This run uses the ASAP7 PDK with modified .lib files. The gates' delay, capacitance and power values were changed, so the results differ from those of the original ASAP7. The other PDK files (.lef, .gds, wire RC) are unchanged.

===== src/rtl/cgol_gen_ctrl.sv =====
// Game-of-Life generation sequencer: sweeps the row register file one row per cycle,
// computes each next-state row combinationally and writes it back two rows behind the read.
module cgol_gen_ctrl #(
  parameter int WIDTH   = 8,
  parameter int REGBITS = 3,
  parameter int GENBITS = 8
) (
  input  logic               ph1,
  input  logic               resetn,
  input  logic               start,
  input  logic [GENBITS-1:0] ngens,
  output logic               busy,
  output logic               done,
  output logic [GENBITS-1:0] gen_cnt,
  input  logic               host_we,
  input  logic [REGBITS-1:0] host_wa,
  input  logic [WIDTH-1:0]   host_wd,
  output logic               host_ready,
  input  logic [WIDTH-1:0]   rd1,
  input  logic [WIDTH-1:0]   rd2,
  input  logic [WIDTH-1:0]   rd3,
  output logic [REGBITS-1:0] ra,
  output logic               regwrite,
  output logic [REGBITS-1:0] wa,
  output logic [WIDTH-1:0]   wd
);

  localparam logic [REGBITS-1:0] FIRST_ROW = REGBITS'(1);
  localparam logic [REGBITS-1:0] LAST_ROW  = '1;

  typedef enum logic [2:0] {
    S_IDLE,
    S_SWEEP,
    S_DRAIN1,
    S_DRAIN2,
    S_DONE
  } state_e;

  typedef struct packed {
    logic [WIDTH-1:0]   data;
    logic [REGBITS-1:0] row;
    logic               valid;
  } wb_t;

  state_e             state_q, state_d;
  logic [REGBITS-1:0] row_q, row_d;
  logic [GENBITS-1:0] gen_left_q, gen_left_d;
  logic [GENBITS-1:0] gen_cnt_q, gen_cnt_d;
  wb_t                b0_q, b0_d;
  wb_t                b1_q, b1_d;

  logic [WIDTH+1:0]   p1, p2, p3;
  logic [3:0]         cnt;
  logic [WIDTH-1:0]   nxt;
  logic               wr_en;

  // Dead columns -1 and WIDTH are supplied by zero padding on both sides.
  always_comb begin
    p1  = {1'b0, rd1, 1'b0};
    p2  = {1'b0, rd2, 1'b0};
    p3  = {1'b0, rd3, 1'b0};
    cnt = '0;
    nxt = '0;
    for (int j = 0; j < WIDTH; j++) begin
      cnt = 4'(p1[j]) + 4'(p1[j+1]) + 4'(p1[j+2])
          + 4'(p2[j])               + 4'(p2[j+2])
          + 4'(p3[j]) + 4'(p3[j+1]) + 4'(p3[j+2]);
      nxt[j] = (cnt == 4'd3) | (rd2[j] & (cnt == 4'd2));
    end
  end

  always_comb begin
    // NOTE: every signal gets a default before the case so no path can infer a latch.
    state_d    = state_q;
    row_d      = row_q;
    gen_left_d = gen_left_q;
    gen_cnt_d  = gen_cnt_q;
    b0_d       = b0_q;
    b1_d       = b1_q;
    ra         = '0;
    wr_en      = 1'b0;
    wa         = '0;
    wd         = '0;

    if ((state_q == S_SWEEP || state_q == S_DRAIN1 || state_q == S_DRAIN2) && b1_q.valid) begin
      wr_en = 1'b1;
      wa    = b1_q.row;
      wd    = b1_q.data;
    end

    case (state_q)
      S_IDLE: begin
        wr_en = host_we;
        wa    = host_wa;
        wd    = host_wd;
        if (start) begin
          gen_left_d = ngens;
          gen_cnt_d  = '0;
          row_d      = FIRST_ROW;
          state_d    = (ngens == '0) ? S_DONE : S_SWEEP;
        end
      end
      S_SWEEP: begin
        ra    = row_q;
        b1_d  = b0_q;
        b0_d  = '{data: nxt, row: row_q, valid: 1'b1};
        row_d = row_q + FIRST_ROW;
        if (row_q == LAST_ROW) state_d = S_DRAIN1;
      end
      S_DRAIN1: begin
        b1_d       = b0_q;
        b0_d.valid = 1'b0;
        state_d    = S_DRAIN2;
      end
      S_DRAIN2: begin
        b0_d.valid = 1'b0;
        b1_d.valid = 1'b0;
        gen_cnt_d  = gen_cnt_q + GENBITS'(1);
        row_d      = FIRST_ROW;
        state_d    = (gen_cnt_d == gen_left_q) ? S_DONE : S_SWEEP;
      end
      S_DONE:  state_d = S_IDLE;
      default: state_d = S_IDLE;
    endcase
  end

  // NOTE: state registers use non-blocking assignments so all flops update together at the edge.
  always_ff @(posedge ph1 or negedge resetn) begin
    if (!resetn) begin
      state_q    <= S_IDLE;
      row_q      <= '0;
      gen_left_q <= '0;
      gen_cnt_q  <= '0;
      b0_q       <= '0;
      b1_q       <= '0;
    end else begin
      state_q    <= state_d;
      row_q      <= row_d;
      gen_left_q <= gen_left_d;
      gen_cnt_q  <= gen_cnt_d;
      b0_q       <= b0_d;
      b1_q       <= b1_d;
    end
  end

  // The file writes in ph2, so the write enable must drop the moment reset asserts,
  // even though IDLE would otherwise pass host_we straight through.
  assign regwrite   = resetn & wr_en;
  assign busy       = (state_q != S_IDLE);
  assign done       = (state_q == S_DONE);
  assign host_ready = (state_q == S_IDLE);
  assign gen_cnt    = gen_cnt_q;

endmodule


===== config.mk =====
export PLATFORM = asap7
export DESIGN_NAME = cgol_gen_ctrl
export DESIGN_NICKNAME = d
export VERILOG_FILES = /design/src/rtl/cgol_gen_ctrl.sv
export SDC_FILE = /design/constraint.sdc
export NUM_CORES = 1
export LEC_CHECK = 0
export BC_NLDM_LIB_FILES = /design/modified/asap7sc7p5t_AO_RVT_FF_nldm_211120.lib /design/modified/asap7sc7p5t_INVBUF_RVT_FF_nldm_220122.lib /design/modified/asap7sc7p5t_OA_RVT_FF_nldm_211120.lib /design/modified/asap7sc7p5t_SIMPLE_RVT_FF_nldm_211120.lib /design/modified/asap7sc7p5t_SEQ_RVT_FF_nldm_220123.lib
export BUFFER_PORTS_ARGS = -buffer_cell BUFx2_ASAP7_75t_R
export CORE_ASPECT_RATIO = 1.2
export CORE_MARGIN = 2.5
export CORE_UTILIZATION = 61
export CORNER = BC
export DETAILED_ROUTE_END_ITERATION = 8
export HOLD_SLACK_MARGIN = 15.0
export PLACE_DENSITY = 0.87
export SLEW_MARGIN = 10
export SYNTH_ARGS = -nofsm -noshare
export SYNTH_HDL_FRONTEND = slang
export SYNTH_SLANG_ARGS = --single-unit

===== constraint.sdc =====
# times in ps, capacitances in fF
create_clock -name ph1 -period 1060 [get_ports ph1]
set_input_delay 212 -clock ph1 [delete_from_list [all_inputs] [get_ports ph1]]
set_output_delay 212 -clock ph1 [all_outputs]
set_load 5 [all_outputs]

===== asap7_excerpts/config.mk =====
# From asap7/config.mk (excerpt)
# A value set with ?= is a default, which the design's own settings replace.
export DONT_USE_CELLS          = *x1p*_ASAP7* *xp*_ASAP7*
export DONT_USE_CELLS          += SDF* ICG*
export IO_PLACER_H             ?= M4
export IO_PLACER_V             ?= M5
export MIN_ROUTING_LAYER       ?= M2
export MIN_CLK_ROUTING_LAYER   ?= M4
export MAX_ROUTING_LAYER       ?= M7

===== asap7_excerpts/tech.lef =====
# From asap7/lef/asap7_tech_1x_201209.lef (excerpt)
LAYER M2
  TYPE ROUTING ;
  DIRECTION HORIZONTAL ;
  WIDTH 0.018 ;
  PITCH 0.045 0.036 ;
END M2
LAYER M3
  TYPE ROUTING ;
  DIRECTION VERTICAL ;
  PITCH 0.036 ;
  WIDTH 0.018 ;
END M3
LAYER M4
  TYPE ROUTING ;
  DIRECTION HORIZONTAL ;
  PITCH 0.048 ;
  WIDTH 0.024 ;
END M4
LAYER M5
  TYPE ROUTING ;
  DIRECTION VERTICAL ;
  PITCH 0.048 ;
  WIDTH 0.024 ;
END M5
LAYER M6
  TYPE ROUTING ;
  DIRECTION HORIZONTAL ;
  PITCH 0.064 ;
  WIDTH 0.032 ;
END M6
LAYER M7
  TYPE ROUTING ;
  DIRECTION VERTICAL ;
  PITCH 0.064 ;
  WIDTH 0.032 ;
  TYPE ROUTING ;
  DIRECTION VERTICAL ;
END M7
# From asap7/lef/asap7sc7p5t_28_R_1x_220121a.lef (excerpt)
SITE asap7sc7p5t
  CLASS CORE ;
  SIZE 0.054 BY 0.270 ;
END asap7sc7p5t

===== asap7_excerpts/setRC.tcl =====
# From asap7/setRC.tcl (excerpt)
# kohm/um and fF/um, for estimates until the routed wires are extracted.
set_layer_rc -layer M2 -resistance 4.62311E-02 -capacitance 1.84542E-01
set_layer_rc -layer M3 -resistance 3.63251E-02 -capacitance 1.53955E-01
set_layer_rc -layer M4 -resistance 2.03083E-02 -capacitance 1.89434E-01
set_layer_rc -layer M5 -resistance 1.93005E-02 -capacitance 1.71593E-01
set_layer_rc -layer M6 -resistance 1.18619E-02 -capacitance 1.76146E-01
set_layer_rc -layer M7 -resistance 1.25311E-02 -capacitance 1.47030E-01
set_wire_rc -signal -resistance 3.23151E-02 -capacitance 1.73323E-01
set_wire_rc -clock -resistance 5.13971E-02 -capacitance 1.44549E-01

===== asap7_excerpts/modified/cells.lib =====
/* modified .lib: these are not the original PDK's values */
/* Excerpt of the modified library that the flow read. It holds, for a selection of cell families,
   the type with the most instances after synthesis of the first run. It also covers part of the
   worst setup path after layout of the first run. Delay tables are given for some arcs of that
   path, cut to the rows and columns near its slews and loads. Of an arc's conditions, only those
   that set its delay on the path are kept. Further tables are examples, with their first few index
   points only. Units and nominal conditions, the same in each file, are given once. Everything else
   is left out. */
/* /design/modified/asap7sc7p5t_AO_RVT_FF_nldm_211120.lib (modified) */
library (asap7sc7p5t_AO_RVT_FF_nldm_211120) {
  delay_model : table_lookup;
  capacitive_load_unit (1,ff);
  leakage_power_unit : "1pW";
  time_unit : "1ps";
  voltage_unit : "1V";
  input_threshold_pct_fall : 50;
  input_threshold_pct_rise : 50;
  nom_voltage : 0.77;
  output_threshold_pct_fall : 50;
  output_threshold_pct_rise : 50;
  slew_lower_threshold_pct_fall : 10;
  slew_lower_threshold_pct_rise : 10;
  slew_upper_threshold_pct_fall : 90;
  slew_upper_threshold_pct_rise : 90;
  lu_table_template (delay_template_7x7_x1) {
    variable_1 : input_net_transition;
    variable_2 : total_output_net_capacitance;
  }
  cell (AO21x1_ASAP7_75t_R) {
    area : 0.08748;
    leakage_power () {
      value : 36.9068;
    }
    pin (Y) {
      direction : output;
      function : "(A1 * A2) + (B)";
      max_capacitance : 46.08;
      timing () {
        related_pin : "B";
        timing_sense : positive_unate;
        timing_type : combinational;
        when : "(!A1 * A2)";
        cell_fall (delay_template_7x7_x1) {
          index_1 ("5, 10, 20");
          index_2 ("0.72, 1.44");
          values ( \
            "16.4845, 18.8858", \
            "17.7108, 20.1139", \
            "20.0082, 22.4353" \
          );
        }
      }
    }
    pin (A1) {
      direction : input;
      capacitance : 0.830811;
      rise_capacitance : 0.830811;
      fall_capacitance : 0.81954;
    }
    pin (A2) {
      direction : input;
      capacitance : 0.849792;
      rise_capacitance : 0.849792;
      fall_capacitance : 0.849561;
    }
    pin (B) {
      direction : input;
      capacitance : 0.85018;
      rise_capacitance : 0.839936;
      fall_capacitance : 0.85018;
    }
  }
}
/* /design/modified/asap7sc7p5t_INVBUF_RVT_FF_nldm_220122.lib (modified) */
library (asap7sc7p5t_INVBUF_RVT_FF_nldm_211120) {
  lu_table_template (delay_template_7x7_x1) {
    variable_1 : input_net_transition;
    variable_2 : total_output_net_capacitance;
  }
  power_lut_template (power_template_7x7_x1) {
    variable_1 : input_transition_time;
    variable_2 : total_output_net_capacitance;
  }
  cell (BUFx2_ASAP7_75t_R) {
    area : 0.0729;
    leakage_power () {
      value : 68.7131;
    }
    pin (Y) {
      direction : output;
      function : "A";
      max_capacitance : 92.16;
      timing () {
        related_pin : "A";
        timing_sense : positive_unate;
        timing_type : combinational;
        cell_fall (delay_template_7x7_x1) {
          index_1 ("5, 10");
          index_2 ("2.88, 5.76");
          values ( \
            "16.5418, 20.5863", \
            "18.2798, 22.2932" \
          );
        }
      }
    }
    pin (A) {
      direction : input;
      capacitance : 0.657828;
      rise_capacitance : 0.657828;
      fall_capacitance : 0.657445;
    }
  }
  cell (INVx1_ASAP7_75t_R) {
    area : 0.04374;
    leakage_power () {
      value : 21.8529;
    }
    pin (Y) {
      direction : output;
      function : "!A";
      max_capacitance : 46.08;
      timing () {
        related_pin : "A";
        timing_sense : negative_unate;
        timing_type : combinational;
        cell_rise (delay_template_7x7_x1) {
          index_1 ("5, 10, 20");
          index_2 ("2.88, 5.76, 11.52");
          values ( \
            "13.5639, 22.9385, 41.6776", \
            "15.6094, 25.0329, 43.7342", \
            "19.9321, 29.3606, 48.0025" \
          );
        }
      }
      internal_power () {
        related_pin : "A";
        rise_power (power_template_7x7_x1) {
          index_1 ("5, 10");
          index_2 ("0.72, 1.44");
          values ( \
            "0.099913, 0.102901", \
            "0.096199, 0.0979974" \
          );
        }
      }
    }
    pin (A) {
      direction : input;
      capacitance : 0.834134;
      rise_capacitance : 0.834087;
      fall_capacitance : 0.834134;
    }
  }
}
/* /design/modified/asap7sc7p5t_OA_RVT_FF_nldm_211120.lib (modified) */
library (asap7sc7p5t_OA_RVT_FF_nldm_211120) {
  lu_table_template (delay_template_7x7_x1) {
    variable_1 : input_net_transition;
    variable_2 : total_output_net_capacitance;
  }
  cell (OA21x2_ASAP7_75t_R) {
    area : 0.10206;
    leakage_power () {
      value : 88.7947;
    }
    pin (Y) {
      direction : output;
      function : "(A1 * B) + (A2 * B)";
      max_capacitance : 92.16;
      timing () {
        related_pin : "A1";
        timing_sense : positive_unate;
        timing_type : combinational;
        cell_fall (delay_template_7x7_x1) {
          index_1 ("5, 10");
          index_2 ("1.44, 2.88, 5.76");
          values ( \
            "21.0661, 24.1483, 29.2547", \
            "22.3889, 25.4648, 30.5742" \
          );
        }
      }
    }
    pin (A1) {
      direction : input;
      capacitance : 0.816231;
      rise_capacitance : 0.805358;
      fall_capacitance : 0.816231;
    }
    pin (A2) {
      direction : input;
      capacitance : 0.856007;
      rise_capacitance : 0.856007;
      fall_capacitance : 0.855916;
    }
    pin (B) {
      direction : input;
      capacitance : 0.839944;
      rise_capacitance : 0.839944;
      fall_capacitance : 0.830613;
    }
  }
}
/* /design/modified/asap7sc7p5t_SIMPLE_RVT_FF_nldm_211120.lib (modified) */
library (asap7sc7p5t_SIMPLE_RVT_FF_nldm_250407) {
  lu_table_template (delay_template_7x7) {
    variable_1 : input_net_transition;
    variable_2 : total_output_net_capacitance;
  }
  power_lut_template (power_template_7x7) {
    variable_1 : input_transition_time;
    variable_2 : total_output_net_capacitance;
  }
  cell (AND3x1_ASAP7_75t_R) {
    area : 0.08748;
    cell_leakage_power : 54.1651;
    leakage_power () {
      value : 54.1651;
    }
    pin (Y) {
      direction : output;
      function : "(A * B * C)";
      max_capacitance : 46.08;
      timing () {
        related_pin : "C";
        timing_sense : positive_unate;
        timing_type : combinational;
        cell_fall (delay_template_7x7) {
          index_1 ("40, 80, 160, 320");
          index_2 ("0.72, 1.44, 2.88");
          values ( \
            "17.608, 19.4165, 22.6101", \
            "22.4647, 24.3857, 27.6522", \
            "29.1982, 31.325, 34.7745", \
            "38.882, 41.356, 45.1286" \
          );
        }
      }
    }
    pin (A) {
      direction : input;
      capacitance : 0.725187;
      rise_capacitance : 0.724188;
      fall_capacitance : 0.725187;
    }
    pin (B) {
      direction : input;
      capacitance : 0.679816;
      rise_capacitance : 0.679816;
      fall_capacitance : 0.667416;
    }
    pin (C) {
      direction : input;
      capacitance : 0.716413;
      rise_capacitance : 0.716413;
      fall_capacitance : 0.703161;
    }
  }
  cell (FAx1_ASAP7_75t_R) {
    area : 0.20412;
    cell_leakage_power : 66.8978;
    leakage_power () {
      value : 66.8978;
    }
    pin (CON) {
      direction : output;
      function : "(!A * !B) + (!A * !CI) + (!B * !CI)";
      max_capacitance : 46.08;
      internal_power () {
        related_pin : "CI";
        rise_power (power_template_7x7) {
          index_1 ("5, 10, 20");
          index_2 ("0.72, 1.44");
          values ( \
            "0.293174, 0.295193", \
            "0.288859, 0.292026", \
            "0.282071, 0.286689" \
          );
        }
      }
    }
    pin (SN) {
      direction : output;
      function : "(A * B * !CI) + (A * !B * CI) + (!A * B * CI) + (!A * !B * !CI)";
      max_capacitance : 46.08;
      timing () {
        related_pin : "CON";
        timing_sense : negative_unate;
        timing_type : combinational_rise;
        when : "(!A * !B * CI)";
        cell_rise (delay_template_7x7) {
          index_1 ("40, 80, 160");
          index_2 ("0.72, 1.44");
          values ( \
            "23.3121, 29.4753", \
            "30.5655, 38.6893", \
            "40.7131, 51.3533" \
          );
        }
      }
    }
    pin (A) {
      direction : input;
      capacitance : 2.00241;
      rise_capacitance : 2.00241;
      fall_capacitance : 2.00057;
    }
    pin (B) {
      direction : input;
      capacitance : 2.19714;
      rise_capacitance : 2.19394;
      fall_capacitance : 2.19714;
    }
    pin (CI) {
      direction : input;
      capacitance : 1.61826;
      rise_capacitance : 1.61606;
      fall_capacitance : 1.61826;
    }
  }
  cell (NAND2x1_ASAP7_75t_R) {
    area : 0.08748;
    cell_leakage_power : 46.0044;
    leakage_power () {
      value : 46.0044;
    }
    pin (Y) {
      direction : output;
      function : "(!A) + (!B)";
      max_capacitance : 46.08;
      timing () {
        related_pin : "A";
        timing_sense : negative_unate;
        timing_type : combinational;
        cell_rise (delay_template_7x7) {
          index_1 ("5, 10, 20");
          index_2 ("0.72, 1.44");
          values ( \
            "7.057, 8.87905", \
            "8.54852, 10.3815", \
            "11.1878, 13.3687" \
          );
        }
      }
    }
    pin (A) {
      direction : input;
      capacitance : 1.35951;
      rise_capacitance : 1.35951;
      fall_capacitance : 1.31709;
    }
    pin (B) {
      direction : input;
      capacitance : 1.36149;
      rise_capacitance : 1.35946;
      fall_capacitance : 1.36149;
    }
  }
  cell (NOR2x1_ASAP7_75t_R) {
    area : 0.08748;
    cell_leakage_power : 20.6428;
    leakage_power () {
      value : 20.6428;
    }
    pin (Y) {
      direction : output;
      function : "(!A * !B)";
      max_capacitance : 46.08;
      timing () {
        related_pin : "A";
        timing_sense : negative_unate;
        timing_type : combinational;
        cell_rise (delay_template_7x7) {
          index_1 ("5, 10, 20");
          index_2 ("0.72, 1.44");
          values ( \
            "5.56019, 7.10824", \
            "6.55892, 8.15638", \
            "7.8456, 9.75021" \
          );
        }
      }
    }
    pin (A) {
      direction : input;
      capacitance : 1.39448;
      rise_capacitance : 1.34752;
      fall_capacitance : 1.39448;
    }
    pin (B) {
      direction : input;
      capacitance : 1.41336;
      rise_capacitance : 1.41336;
      fall_capacitance : 1.41085;
    }
  }
  cell (OR3x1_ASAP7_75t_R) {
    area : 0.08748;
    cell_leakage_power : 44.4121;
    leakage_power () {
      value : 44.4121;
    }
    pin (Y) {
      direction : output;
      function : "(A) + (B) + (C)";
      max_capacitance : 46.08;
      timing () {
        related_pin : "A";
        timing_sense : positive_unate;
        timing_type : combinational;
        cell_rise (delay_template_7x7) {
          index_1 ("5, 10");
          index_2 ("0.72, 1.44, 2.88");
          values ( \
            "9.78582, 11.8248, 15.6465", \
            "11.1644, 13.2059, 17.0349" \
          );
        }
      }
    }
    pin (A) {
      direction : input;
      capacitance : 0.660232;
      rise_capacitance : 0.660232;
      fall_capacitance : 0.658992;
    }
    pin (B) {
      direction : input;
      capacitance : 0.619319;
      rise_capacitance : 0.607475;
      fall_capacitance : 0.619319;
    }
    pin (C) {
      direction : input;
      capacitance : 0.652731;
      rise_capacitance : 0.639495;
      fall_capacitance : 0.652731;
    }
  }
  cell (TIEHIx1_ASAP7_75t_R) {
    area : 0.04374;
    cell_leakage_power : 0.536205;
    leakage_power () {
      value : 0.536205;
    }
    pin (H) {
      direction : output;
      function : "1";
    }
  }
  cell (XNOR2x2_ASAP7_75t_R) {
    area : 0.16038;
    cell_leakage_power : 83.3571;
    leakage_power () {
      value : 83.3571;
    }
    pin (Y) {
      direction : output;
      function : "(A * B) + (!A * !B)";
      max_capacitance : 92.16;
      timing () {
        related_pin : "A";
        timing_sense : non_unate;
        timing_type : combinational;
        cell_rise (delay_template_7x7) {
          index_1 ("5, 10, 20");
          index_2 ("1.44, 2.88, 5.76");
          values ( \
            "23.2235, 25.763, 30.3223", \
            "24.5176, 27.0631, 31.6178", \
            "26.7824, 29.3247, 33.8912" \
          );
        }
      }
    }
    pin (A) {
      direction : input;
      capacitance : 1.41773;
      rise_capacitance : 1.40934;
      fall_capacitance : 1.41773;
    }
    pin (B) {
      direction : input;
      capacitance : 1.32879;
      rise_capacitance : 1.32879;
      fall_capacitance : 1.20286;
    }
  }
}
/* /design/modified/asap7sc7p5t_SEQ_RVT_FF_nldm_220123.lib (modified) */
library (asap7sc7p5t_SEQ_RVT_FF_nldm_220123) {
  lu_table_template (delay_template_7x7) {
    variable_1 : input_net_transition;
    variable_2 : total_output_net_capacitance;
  }
  power_lut_template (passive_power_template_7x1) {
    variable_1 : input_transition_time;
  }
  cell (DFFASRHQNx1_ASAP7_75t_R) {
    area : 0.37908;
    leakage_power () {
      value : 102.962;
    }
    pin (QN) {
      direction : output;
      function : "IQN";
      max_capacitance : 46.08;
      timing () {
        related_pin : "CLK";
        timing_sense : non_unate;
        timing_type : rising_edge;
        cell_rise (delay_template_7x7) {
          index_1 ("5, 10, 20");
          index_2 ("0.72, 1.44");
          values ( \
            "47.2882, 51.809", \
            "49.2275, 53.7613", \
            "52.6935, 57.2278" \
          );
        }
      }
    }
    pin (CLK) {
      direction : input;
      capacitance : 0.518247;
      rise_capacitance : 0.518247;
      fall_capacitance : 0.518047;
      internal_power () {
        when : "(!D * !RESETN * !SETN * !QN)";
        rise_power (passive_power_template_7x1) {
          index_1 ("5, 10");
          values ( \
            "0.197355, 0.194499" \
          );
        }
      }
    }
    pin (D) {
      direction : input;
      capacitance : 0.642132;
      rise_capacitance : 0.642132;
      fall_capacitance : 0.639126;
    }
    pin (RESETN) {
      direction : input;
      capacitance : 0.826996;
      rise_capacitance : 0.826996;
      fall_capacitance : 0.824312;
    }
    pin (SETN) {
      direction : input;
      capacitance : 1.19939;
      rise_capacitance : 1.19697;
      fall_capacitance : 1.19939;
    }
    ff (IQN,IQNN) {
      clear : "!SETN";
      clocked_on : "CLK";
      next_state : "!D";
      preset : "!RESETN";
    }
  }
}

(results with the modified .lib)
======== Word level (Yosys, flattened, before mapping) ========
Cells that the tools add are included.
word-level totals
  register bits ........................... 46
  input port bits ......................... 47
  output and inout port bits .............. 26
  logic and storage cells ................. 136
operators by class
  $add $sub $neg .......................... 51
  equality and inequality tests ........... 24
  mux-type cells .......................... 18
  bitwise operators ....................... 17
  reductions and logical operators ........ 16
operators by type and width
  kind                   count
  $add A4 B1 Y4          28
  $eq A4 B2 Y1 const B   16
  $add A3 B1 Y4          7
  $mux W3                8
  $mux W8                3
  $add A2 B1 Y3          7
  $pmux W8 S2            1
  $add A1 B1 Y2          7
  $pmux W3 S4            1
  $and A1 B1 Y1          9
  $pmux W3 S3            1
  $add A8 B1 Y8 const B  1
  $eq A8 B8 Y1           1
  $logic_not A8 Y1       1
  $or A1 B1 Y1           8
  $reduce_and A2 Y1      4
  $eq A3 B2 Y1 const B   2
  $eq A3 B3 Y1 const B   2
  $reduce_bool A2 Y1     3
  $reduce_bool A3 Y1     2
  $pmux W1 S2            2
  $reduce_or A2 Y1       2
  $add A3 B1 Y3 const B  1
  $eq A3 B1 Y1 const B   1
  6 further kinds        8

======== Longest topological paths before layout ========
Gate-level depths: netlist of the first run.
  depth after elaboration ................. 10
  depth in mapped cells ................... 13

======== Worst setup path after synthesis of the first run ========
Ideal clock, no wire load.
  path type ............................... in2reg
  start ................................... input rd1[2]
  end ..................................... register b0_q[7] in the netlist's numbering
  library setup time ...................... 7.2 ps
  data arrival time ....................... 617.4 ps
  data required time ...................... 1052.8 ps
  setup slack ............................. 435.4 ps
  stages on the path ...................... 11
  path buffers ............................ 0
  cell sequence ........................... INVx1 FAx1 INVx1 FAx1 FAx1 INVx1 FAx1 AND3x1 OA21x2 OA211x2 AO21x1
between the ends
  word-level cells in the longest chain between the ends .. 10
RTL lines
  what                            RTL line  text
  start, declared                 19        input logic [WIDTH-1:0] rd1,
  $add A1 B1 Y2 (*)               65        cnt = 4'(p1[j]) + 4'(p1[j+1]) + 4'(p1[j+2])
  $add A2 B1 Y3 (*)               65
  $add A3 B1 Y4 (*)               66        + 4'(p2[j]) + 4'(p2[j+2])
  $add A4 B1 Y4 (*)               66
  $add A4 B1 Y4 (*) (3 in a row)  67        + 4'(p3[j]) + 4'(p3[j+1]) + 4'(p3[j+2]);
  $eq A4 B2 Y1                    68        nxt[j] = (cnt == 4'd3) | (rd2[j] & (cnt == 4'd2));
  $and A1 B1 Y1                   68
  $or A1 B1 Y1 (*)                68
  end signal, assigned            134       b0_q <= '0;
  end signal, assigned            141       b0_q <= b0_d;
  end, declared                   49        wb_t b0_q, b0_d;
Mark *: on every way between the ends. The rest lies on a longest branch, timed or not.
A chain may end at the register's enable or synchronous reset.

======== Worst setup path after layout of the first run ========
  start ................................... input rd1[4]
  end ..................................... register b0_q[8] in the netlist's numbering
Same word-level chain as after synthesis.

======== The excerpt's cells in the synthesized netlist of the first run ========
cells by type
  cell type         count  area (um^2)
  INVx1             71     3.106
  DFFASRHQNx1       46     17.438
  AO21x1            32     2.799
  FAx1              25     5.103
  NOR2x1            22     1.925
  OA21x2            21     2.143
  AND3x1            20     1.750
  BUFx2             16     1.166
  XNOR2x2           13     2.085
  OR3x1             8      0.700
  NAND2x1           7      0.612
  TIEHIx1           1      0.044
  other types (20)  86     10.381
  all cells         368    49.251

======== Cell delays on the worst setup path of the routed design of the first run ========
With extracted wires. A load is pins plus wire; the timer also models wire resistance, so a delay can differ from the table's value at that load.
launch
  path type ............................... in2reg
  input arrival ........................... 212.0 ps
arcs
  cell type  timing arc  edge in and out  wire delay to the input (ps)  input transition (ps)  fanout  load (fF)  arc delay (ps)
  BUFx2      A->Y        fall->fall       0.1                           0.2                    4       4.51       17.0
  INVx1      A->Y        fall->rise       0.3                           16.0                   2       4.62       23.7
  FAx1       B->CON      rise->fall       0.3                           38.8                   1       2.29       39.6
  FAx1       CON->SN     fall->rise       0.0                           49.4                   1       0.89       26.6
  INVx1      A->Y        rise->fall       0.1                           44.4                   1       2.22       20.5
  FAx1       B->CON      fall->rise       0.1                           26.4                   1       1.88       38.4
  FAx1       CON->SN     rise->fall       0.0                           54.0                   1       1.69       28.9
  FAx1       CI->CON     fall->rise       0.2                           53.0                   1       0.90       37.2
  INVx1      A->Y        rise->fall       0.1                           51.0                   1       2.36       22.1
  FAx1       A->SN       fall->fall       0.2                           28.8                   3       4.10       103.3
  AND3x1     C->Y        fall->fall       0.7                           119.4                  1       0.97       26.4
  OA21x2     A1->Y       fall->fall       0.1                           8.6                    1       0.82       20.7
  OA211x2    A1->Y       fall->fall       0.1                           8.2                    1       0.92       27.3
  AO21x1     B->Y        fall->fall       0.0                           12.6                   1       0.68       18.2
end of the path
  data arrival time ....................... 664.0 ps
  data required time ...................... 1100.2 ps
  setup slack ............................. 436.2 ps

(results with the modified .lib)
==> summary.md, run 1 <==
The flow ran to the end, and the final reports show no timing, DRC or antenna violations. The number of placement rows is 35. Maximum level of the CTS H-tree: 2.

The tool flagged a number of max-cap violations equal to 0. The startpoint identified for the worst register-to-register timing path is state_q[2]$_DFFE_PN0P_. After clock tree synthesis, the setup repair step added 0 buffers. The number of global-route vias before repair is 3397.

Setup repair after global routing left no endpoint under its margin. The layout has 384 filler cells. Before antenna repair, the detailed router went through 4 iterations. Entering global routing, the biggest net connects 48 pins. For this run, global-route usage on M2 was measured as 11.7%. The number of resized instances in the post-cts repair step is 0, and the worst-case hold slack is 48.9 ps. Library cell appearing most often on the critical path: FAx1_ASAP7_75t_R. In this run the register-to-register setup slack is 735 ps. For the overall die area, the log shows 196 sq um. The tools report the count of pins over their slew limit as 0. Data on the critical path arrives at its endpoint at 664 ps. The number of primary I/O pins is 73. For the post-route total power, the log shows 149 uW. Measured in cells, the most critical reg-to-reg path has a length of 5. Summed over all cells, the static leakage comes to 0.0198 uW. For the final database, setup skew stands at 4.38 ps. The die span in y was 14.8 um.

The longest clock path from root to sink contains 2 buffers. After the last flow step, the layout net total stands at 544. The tools report the achievable frequency as 1600 MHz. The number of nets with antenna violations after routing came out at 0. 0 antenna diodes ended up in the layout. The tools report the critical path endpoint category as a flip-flop.

For this run, global-route usage on M4 was measured as 1.99%. The stage delay of the slowest cell on the critical path was 103 ps; the ratio of total power to cell area was 2590 mW/mm^2. The critical path starts at rd1[4]. Registers take 17.4 sq um. Summing all placed instances gives a cell area of 56.9 sq um. The count of distinct cell types in the synthesized netlist is 32, and the global-route usage over all layers is 6.14%. The root buffer cell chosen for the clock tree is BUFx2_ASAP7_75t_R. Subtracting the final worst setup slack from the clock period gives 624 ps. The worst hold path depth is 1. For the synthesized instance count, the log shows 368. The final setup TNS was 0 ps; the worst setup slack before clock tree synthesis was 389 ps. In this run the worst hold path is classified as reg -> reg.

The logs give 0.569 for the weighted congestion reported at the end of routability-driven placement and 63.9% for the effective utilization at floorplan. After synthesis the netlist holds a flip-flop and latch count of 46. Input and output buffers added on the ports amount to 72. The aggregate routed wire length is 993 um.

The clock slew at the register clock pins of the worst setup and hold paths works out to 33 ps. The run gives 0 as the total setup violations reported at the end of the flow. The area of the placeable core came out at 77.1 sq um. Of all nets on the critical path, the largest fanout is 4. The worst pin sits at a relative slew slack of 43.1%. For the pin with the worst max-slew slack, the measured transition is 182 ps. The synthesized cell area is 49.3 sq um, and the number of warnings issued by yosys is 1. Traced cell by cell, the critical path runs through BUFx2 -> INVx1 -> FAx1 -> INVx1 -> FAx1 -> FAx1 -> INVx1 -> FAx1 -> AND3x1 -> OA21x2 -> OA211x2 -> AO21x1. The share of the yosys chip area belonging to registers was 35.4%. The DRC violation total after the first TritonRoute iteration was 67. In this run the critical register-to-register path is captured at gen_cnt[2]$_DFFE_PN0P_. Summed over all nets, the half-perimeter wirelength after detailed placement is 849 um. X dimension of the die: 13.2 um. TritonCTS built the clock tree.

The global-route wire length before repair is 1610 um. At the worst endpoint, the required time is 1100 ps. The run gives 57.8 sq um as the post-route standard cell area excluding fillers.

The average instance in the mapped netlist occupies 0.134 sq um. Using the TritonRoute via totals, the vias-per-cell ratio works out to 6.36. The number of hold buffers added after CTS was 0. The tools report the final hold violation count as 0. The tools report the total via count in the routed design as 3454. For the number of clock sinks seen by CTS, the log shows 46. The total DRC errors in the routed layout is 0. Summing all multi-input logic gate instances after layout gives 27.0 sq um. Summed over all layers, the global routing overflow is 0. The sink of the worst hold path was b0_q[4]$_DFFE_PN0P_. The fraction of layout instances using a drive strength above 1 is 31.3%, and the setup slack of the critical path after layout is 436 ps.

The clock reaches the later pin of the worst-skew pair after 45 ps. The cell with the biggest individual delay on the critical path is FAx1_ASAP7_75t_R. The critical path class was in -> reg. Across the VDD grid, the largest voltage drop is 721 uV.

The average wire per cell in the routed design came out at 1.83 um. TritonCTS created 5 clock buffers. The area overhead of the layout relative to synthesis came out at 17.3%. The most utilized layer in the global route result was M3. The tools report the element type at the critical path start as a primary input. Of the available clock period, the critical path in the final layout requires 58.9%. For the global-route track usage on M3, the log shows 13.5%.

The startpoint identified for the worst hold timing path is b0_q[4]$_DFFE_PN0P_.
[routing by layer]
| metal | wire length [um] | vias to the layer above | share of wire, % |
|---|---|---|---|
| M6 | 0 | 0 | 0 |
| M2 | 317 | 1878 | 32 |
| M5 | 56 | 0 | 5.6 |
| M1 | - | 1300 | - |
| M7 | 0 | - | 0 |
| M3 | 518 | 236 | 52 |
| M4 | 101 | 40 | 10 |
[cell usage in the layout (no fill, tap or decap), drive strengths merged, types with 11 or more instances in the layout]
cell       netlist  final
AND3            20     20
AO22            12     12
INV             71     72
OAI21           11     11
TIEHI            1     46
FA              25     25
OA21            21     21
XNOR2           14     14
DFFASRHQN       46     46
AO21            32     32
NOR2            22     22
BUF             20     79
[critical path, delay by kind of cell]
| kind | cells | cell delay (ps) |
|---|---|---|
| buf+inv | 4 | 83 |
| fa+ha+maj | 4 | 274 |
| compound gates | 3 | 66 |
| simple gates | 1 | 26 |
[Yosys cell counts]
library cell | instances | area share, %
XNOR2x2_ASAP7_75t_R | 13 | 4.2
NAND2x1_ASAP7_75t_R | 7 | 1.2
AOI22x1_ASAP7_75t_R | 1 | 0.30
AO32x1_ASAP7_75t_R | 2 | 0.47
OR3x1_ASAP7_75t_R | 8 | 1.4
TIEHIx1_ASAP7_75t_R | 1 | 0.089
AND4x1_ASAP7_75t_R | 5 | 1.0
OR4x1_ASAP7_75t_R | 3 | 0.62
BUFx2_ASAP7_75t_R | 16 | 2.4
OAI21x1_ASAP7_75t_R | 11 | 2.6
XNOR2x1_ASAP7_75t_R | 1 | 0.36
AND4x2_ASAP7_75t_R | 1 | 0.24
AO22x1_ASAP7_75t_R | 12 | 3.2
DFFASRHQNx1_ASAP7_75t_R | 46 | 35
BUFx3_ASAP7_75t_R | 2 | 0.36
XOR2x2_ASAP7_75t_R | 10 | 3.3
AND3x1_ASAP7_75t_R | 20 | 3.6
NOR2x1_ASAP7_75t_R | 22 | 3.9
MAJx2_ASAP7_75t_R | 1 | 0.27
AND5x1_ASAP7_75t_R | 1 | 0.24
OR3x2_ASAP7_75t_R | 1 | 0.21
AO221x1_ASAP7_75t_R | 1 | 0.30
BUFx6f_ASAP7_75t_R | 2 | 0.59
FAx1_ASAP7_75t_R | 25 | 10
OA21x2_ASAP7_75t_R | 21 | 4.4
INVx1_ASAP7_75t_R | 71 | 6.3
OR2x2_ASAP7_75t_R | 3 | 0.53
AOI21x1_ASAP7_75t_R | 9 | 2.1
AND2x2_ASAP7_75t_R | 10 | 1.8
AOI211x1_ASAP7_75t_R | 2 | 0.71
AO21x1_ASAP7_75t_R | 32 | 5.7
OA211x2_ASAP7_75t_R | 8 | 1.9
[cells by family (layout without fill, tap and decap cells)]
logic type	Yosys count	count (layout)	share of synthesized area (%)
flip-flops	46	46	35.4
XOR/XNOR	24	24	7.84
AO/OA/AOI/OAI	99	99	21.6
AND/OR/NAND/NOR	81	81	14.8
buffers and inverters	91	151	9.62
adder cells (fa/ha/maj)	26	26	10.6
other	1	46	0.0888
[state kept, by name, indices dropped and copies added (netlist names)]
| name | cells |
|---|---|
| row_q | 3 |
| b1_q | 12 |
| gen_left_q | 8 |
| gen_cnt | 8 |
| b0_q | 12 |
| state_q | 3 |
[how the worst max path moves through the flow]
stage | to | slack [ps] | cells past startpoint
3_3_place_gp | b0_q[7]$_DFFE_PN0P_ | 402 | 12
2_1_floorplan | b0_q[7]$_DFFE_PN0P_ | 435 | 11
3_5_place_dp | b0_q[8]$_DFFE_PN0P_ | 389 | 12
4_1_cts | b0_q[8]$_DFFE_PN0P_ | 438 | 12
6_report | b0_q[8]$_DFFE_PN0P_ | 436 | 12
5_1_grt | b0_q[8]$_DFFE_PN0P_ | 420 | 12
[metrics by stage]
step,instances,util [%]
2_1_floorplan,413,-
3_3_place_gp,535,73.8
3_5_place_dp,535,73.8
4_1_cts,543,75.0
5_1_grt,543,75.0
6_report,543,75.0
[final cells by class]
cell class,count,share of cell area [%]
clock buffers,7,1.44
inverters,71,5.37
multi-input cells,230,46.8
repair buffers,72,9.08
flip-flops and latches,46,30.2
tie cells,46,3.48
well taps,70,3.53
clock inverters,1,0.126
[report_power, final]
group	internal [uW]	switching (uW)	leakage [uW]
combinational	26.7	44.2	0.0163
clock	18.5	22.3	0.000565
sequential	34.4	3.20	0.00285
Note: power is estimated with default switching activity, not from simulation.
==> run 2, diff against run 1 <==
CORE_UTILIZATION = 51   (was 61)
PLACE_DENSITY = 0.78   (was 0.87)
clock period = 570 ps   (was 1060 ps; I/O delays follow)
(results with the modified .lib)
==> summary.md, run 2 (synthesis results as in run 1) <==
The run finished with clean final reports. The register-to-register setup slack is 295 ps, and the area overhead of the layout relative to synthesis is 18.2%. Measured in cells, the most critical reg-to-reg path has a length of 5.

Class of the tightest hold or removal check: reg -> reg. The routed design has 1020 um of wire. At the pin with the least slew margin, the transition time is 179 ps. TritonCTS built the clock tree. Counting along the longest clock path gives a buffer depth of 2. Achievable frequency: 2000 MHz. Fill cells in the final layout number 513.

Cells fill 62.1% of the core in the end. Routability-driven placement finished with a final weighted congestion of 0.558. The run gives 0 as the final hold violation count. The initialized floorplan defines 39 standard-cell rows. The clock arrives with 4.76 ps of skew.

The top cell family by delay on the critical path is adder cells. Summing all flip-flop and latch instances after layout gives 17.4 sq um. The critical path depth works out to 13. The count of antenna diodes in the layout came out at 0.

The count of buffer and inverter cells on the critical path works out to 5. Setup violations remaining at the end of the flow were counted as 0. Across the VDD grid, the largest voltage drop is 1300 uV. Wire segments on M3 add up to 497 um in the final route.

The multi-input combinational cells in the finished layout cover a total of 27.0 sq um. Of the available clock period, the critical path in the final layout requires 87.6%. Using the TritonRoute via totals, the vias-per-cell ratio works out to 6.21. Of all nets on the critical path, the largest fanout is 3. Setup repair after global routing left no endpoint under its margin.

Buffers placed on the I/O ports in this run total 72. The first routing iteration left 99 violations. The run gives 3479 as the number of global-route vias before repair.

The worst-case hold slack came out at 51.1 ps. In the layout the commonest cells are BUFx2_ASAP7_75t_R (77), INVx1_ASAP7_75t_R (71), DFFASRHQNx1_ASAP7_75t_R (46), TIEHIx1_ASAP7_75t_R (46), AO21x1_ASAP7_75t_R (32). Once the clock tree was built, the setup fixing pass inserted 0 buffers.

The largest registers in the layout are b0_q (12), b1_q (12). The clock reaches the later pin of the worst-skew pair after 46 ps. The largest individual stage delay along the critical path comes from the cell FAx1_ASAP7_75t_R.

STA puts the critical path data required time at 598 ps. Dividing the detail-routed wire length by the instance count gives 1.83 um. The initial utilization of the core area, before any placement, comes to 52.5%. After clock tree synthesis, the clock-pin slew on the worst setup and hold paths is 34 ps.

The remaining global-route overflow was 0; the count of TritonRoute iterations in the first routing pass was 4. The time the worst path needs with I/O delays and setup is 500 ps, and the number of clock sinks seen by CTS is 46. CTS built an H-tree with a depth of 2. The tools report the overall die area as 220 sq um. Traced cell by cell, the critical path runs through BUFx2 -> INVx1 -> FAx1 -> INVx1 -> FAx1 -> FAx1 -> INVx1 -> FAx1 -> INVx1 -> OR3x1 -> AO21x1 -> OAI21x1 -> AO22x1. Entering global routing, the biggest net connects 48 pins. STA classifies the critical path endpoint as a flip-flop. The count of pins over their slew limit is 0.

The worst hold path depth is 1, and the setup slack of the critical path after layout is 70.5 ps. TritonCTS created 5 clock buffers. The tools report the final net count as 549.

Worst max-slew margin expressed relative to the limit: 44.1%. Max-cap violations in this run came to 0. The final route contains 3455 vias. Data on the critical path arrives at its endpoint at 528 ps. The tools report the worst setup slack before clock tree synthesis as 22.6 ps.

In the detailed route, the total length drawn on M4 is 107 um. The largest single stage delay on the critical path is 71 ps. The fraction of layout instances using a drive strength above 1 is 32.0%.

The run gives 0.0199 uW as the static leakage power. The worst setup path is launched from a primary input. The floorplan step set the die height to 15.8 um.

The tools report the number of resized instances in the post-cts repair step as 0. Number of primary I/O pins: 73. The global-route wire length before repair was 1660 um; the area of the placeable core was 93.8 sq um. The number of hold-repair buffers added at the cts stage was 0; the number of nets with antenna violations after routing was 0. In the routed design, unresolved DRC markers number 0. For this design the ratio of total power to cell area is 4620 mW/mm^2. Global routing consumed, over all layers together, 5.71% of the routing resources. Library cell used as clock root buffer: BUFx2_ASAP7_75t_R. The wire-length estimate of the detail-placed layout is 856 um. In the final timing run, aggregate negative setup slack is 0 ps.

The critical path class was in -> reg. The x dimension of the die works out to 14.0 um. The library cell used most frequently in the layout, excluding fill and tap cells, is BUFx2_ASAP7_75t_R.

In the final routing, the length of wire on M2 measures 339 um.
run 2: cell types whose count changed in the layout (fill, tap and decap cells not counted):
cell and change:
BUFx3_ASAP7_75t_R +5, BUFx12_ASAP7_75t_R -2, BUFx8_ASAP7_75t_R +1, INVx3_ASAP7_75t_R +1
run 2: cell type report:
cell class	instances	share of cell area [%]
well taps	78	3.91
clock buffers	6	0.926
inverters	71	5.33
repair buffers	77	9.76
clock inverters	2	0.250
multi-input cells	230	46.4
flip-flops and latches	46	29.9
tie cells	46	3.46
run 2: routing by layer:
metal / vias up / share of wire, % / GRT usage [%]
M1: 1310 / - / -
M2: 1880 / 33 / 11.2
M3: 217 / 49 / 11.6
M4: 48 / 11 / 2.24
M5: 0 / 7.3 / 2.78
M6: 0 / 0 / 0
M7: - / 0 / 0
run 2: through the flow:
| stage | total power, uW | cells | cell area [sq um] |
|---|---|---|---|
| after floorplan | 176 | 413 | 51.2 |
| final | 269 | 556 | 58.2 |
| after global routing | 282 | 556 | 58.2 |
| after detailed placement | 209 | 548 | 57.5 |
| after CTS | 271 | 556 | 58.2 |
| after global placement | 207 | 548 | 57.5 |
run 2: worst paths after layout:
check | startpoint | endpoint
setup / recovery | rd1[2] | b0_q[6]$_DFFE_PN0P_
hold / removal | b0_q[4]$_DFFE_PN0P_ | b0_q[4]$_DFFE_PN0P_
setup reg to reg | state_q[0]$_DFFE_PN0P_ | row_q[1]$_DFFE_PN0P_
hold reg to reg | b0_q[4]$_DFFE_PN0P_ | b0_q[4]$_DFFE_PN0P_
max in group asynchronous | resetn | gen_cnt[5]$_DFFE_PN0P_
min in group asynchronous | resetn | gen_cnt[2]$_DFFE_PN0P_
run 2: report_power, final:
group	internal [uW]	leakage (uW)	total, uW	switching [uW]
registers	64.0	0.00285	70.0	5.98
logic	54.0	0.0167	137	82.9
clock network	20.1	0.000358	62.4	42.3
==> run 3, diff against run 2 <==
CELL_PAD_IN_SITES_DETAIL_PLACEMENT = 2   (was not set)
CELL_PAD_IN_SITES_GLOBAL_PLACEMENT = 2   (was not set)
CORE_UTILIZATION = 33   (was 51)
PLACE_DENSITY = not set   (was 0.78)
PLACE_DENSITY_LB_ADDON = 0.1   (was not set)
(results with the modified .lib)
==> summary.md, run 3 (synthesis results as in run 1) <==
The run finished with clean final reports. The count of cells in the finished layout, fillers not included, comes to 574. Fill cells in the final layout number 932. The initial utilization of the core area, before any placement, comes to 34.3%. In the layout the commonest cells are BUFx2_ASAP7_75t_R (72), INVx1_ASAP7_75t_R (71), DFFASRHQNx1_ASAP7_75t_R (46), TIEHIx1_ASAP7_75t_R (46), AO21x1_ASAP7_75t_R (32). Data arrives at the worst endpoint at 530 ps.

The remaining global-route overflow is 0, and the largest driver fanout on the critical path is 3. The number of hold buffers added after CTS was 0. The worst path uses 87.7% of the clock period. The design draws 291 uW.

Setup repair after global routing left no endpoint under its margin. The average wire per cell in the routed design is 2.11 um, and the final hold violation count is 0. STA classifies the critical path endpoint as a flip-flop.

The path class of the tightest hold or removal check is reg -> reg. The tools report the weighted congestion reported at the end of routability-driven placement as 0.512. The global-route usage over all layers was 5.07%; the transition at the pin with the smallest max-transition slack was 181 ps. For the overall die area, the log shows 297 sq um. The tool flagged a number of max-cap violations equal to 0. The first global-routing pass estimated 1960 um of wire. In this run the remaining antenna-violating nets after routing total 0. For this design the ratio of total power to cell area is 4920 mW/mm^2. The logs give 48 for the number of placement rows and 2.74 ps for the final worst clock skew. The tools report the library cell used as clock root buffer as BUFx4_ASAP7_75t_R.

The clock slew at the register clock pins of the worst setup and hold paths came out at 20 ps. For the number of resized instances in the post-cts repair step, the log shows 0. The die span in y is 18.4 um, and the half-perimeter wire length of the detailed placement result is 1030 um. The total clock buffers created by CTS was 5; the DRC violation total after the first TritonRoute iteration was 60.

The time the worst path needs with I/O delays and setup was 500 ps. The tools report the number of clock sinks seen by CTS as 46. The tools report the element type at the critical path start as a primary input. For the worst max-slew margin expressed relative to the limit, the log shows 43.3%.

Stage delay of the slowest cell on the critical path: 72 ps. Before antenna repair, the detailed router went through 2 iterations. After the last flow step, the layout net total stands at 549. In this run the tool buffered the top-level ports with 72 buffer cells.

The total setup buffers inserted after CTS is 0, and the area of the placeable core is 143 sq um. Adding up every negative setup slack in the final design gives 0 ps. TritonCTS built the clock tree. Summed over all cells, the static leakage comes to 0.0202 uW. The total setup violations reported at the end of the flow was 0. The cell with the biggest individual delay on the critical path is FAx1_ASAP7_75t_R. The per-cell via count in the routed design was 6.02. The area overhead of the layout relative to synthesis was 20.0%; the achievable frequency was 2000 MHz. The critical path goes through BUFx2 -> INVx1 -> FAx1 -> INVx1 -> FAx1 -> FAx1 -> INVx1 -> FAx1 -> INVx1 -> OR3x1 -> AO21x1 -> OAI21x1 -> AO22x1. The logs give 3729 for the number of global-route vias before repair and 1210 um for the aggregate routed wire length.

The run gives 2 as the buffer levels on the longest clock path. Data on the critical path is required at its endpoint by 600 ps. The fraction of layout instances using a drive strength above 1 works out to 32.0%. The largest registers in the layout are b0_q (12), b1_q (12). The later pin in the worst-skew pair is clocked with a latency of 47 ps. Leaving out fill and tap cells, the most frequent cell in the layout is BUFx2_ASAP7_75t_R. Entering global routing, the biggest net connects 48 pins.

The final route contains 3457 vias. VDD sags by at most 1450 uV. 73 I/O pins were placed.

The die is 16.2 um wide. Critical path class: in -> reg. The maximum level of the CTS H-tree is 2. The count of pins over their slew limit was 0; the count of antenna diodes in the layout was 0. For the number of placed cells counting well taps, the log shows 566. The tools report the total DRC errors in the routed layout as 0.
-- run 3: layout make-up --
class | instances | area [sq um] | share of cell area (%)
tap | 96 | 2.80 | 4.74
tie | 46 | 2.01 | 3.40
clock buffer | 8 | 1.04 | 1.75
multi-input combinational | 230 | 27.0 | 45.7
sequential | 46 | 17.4 | 29.5
timing repair buffer | 77 | 5.69 | 9.62
inverter | 71 | 3.11 | 5.25
-- run 3: worst max-delay path, delay by kind of cell --
family          cells  cell delay, ps
buf+inv             5             104
simple gates        1              24
fa+ha+maj           4             238
compound gates      3              48
-- run 3: worst paths after layout --
kind	depth (start not counted)	slack (ps)	from	end
worst max-delay path	13	70	rd1[2]	b0_q[6]$_DFFE_PN0P_
worst min-delay path	1	52	b0_q[4]$_DFFE_PN0P_	b0_q[4]$_DFFE_PN0P_
worst max register to register	5	293	state_q[0]$_DFFE_PN0P_	row_q[1]$_DFFE_PN0P_
worst min register to register	1	52	b0_q[4]$_DFFE_PN0P_	b0_q[4]$_DFFE_PN0P_
max in group asynchronous	1	443	resetn	gen_left_q[6]$_DFFE_PN0P_
min in group asynchronous	1	83	resetn	gen_cnt[2]$_DFFE_PN0P_
-- run 3: layer usage --
layer | share of wire, % | global-route usage, % | wire length (um)
M2 | 35 | 9.74 | 428
M3 | 52 | 10.9 | 630
M4 | 8.7 | 2.14 | 105
M5 | 3.9 | 1.70 | 47
M6 | 0 | 0 | 0
M7 | 0 | 0 | 0
-- run 3: per-stage QoR --
stage | hold WS (ps) | area [sq um] | worst slack, ps | utilization [%]
global placement | 50.5 | 58.1 | 30.6 | 40.5
global route | 53.3 | 59.1 | 52.2 | 41.2
finish | 51.6 | 59.1 | 70.0 | 41.2
detailed placement | 51.9 | 58.1 | 18.4 | 40.5
CTS | 52.0 | 59.1 | 68.6 | 41.2
floorplan | 48.4 | 51.2 | 43.4 | -
-- run 3: power by group --
group	switching [uW]	internal, uW
Combinational	84.3	54.0
Clock	40.3	42.0
Sequential	6.02	64.0
Total	131	160
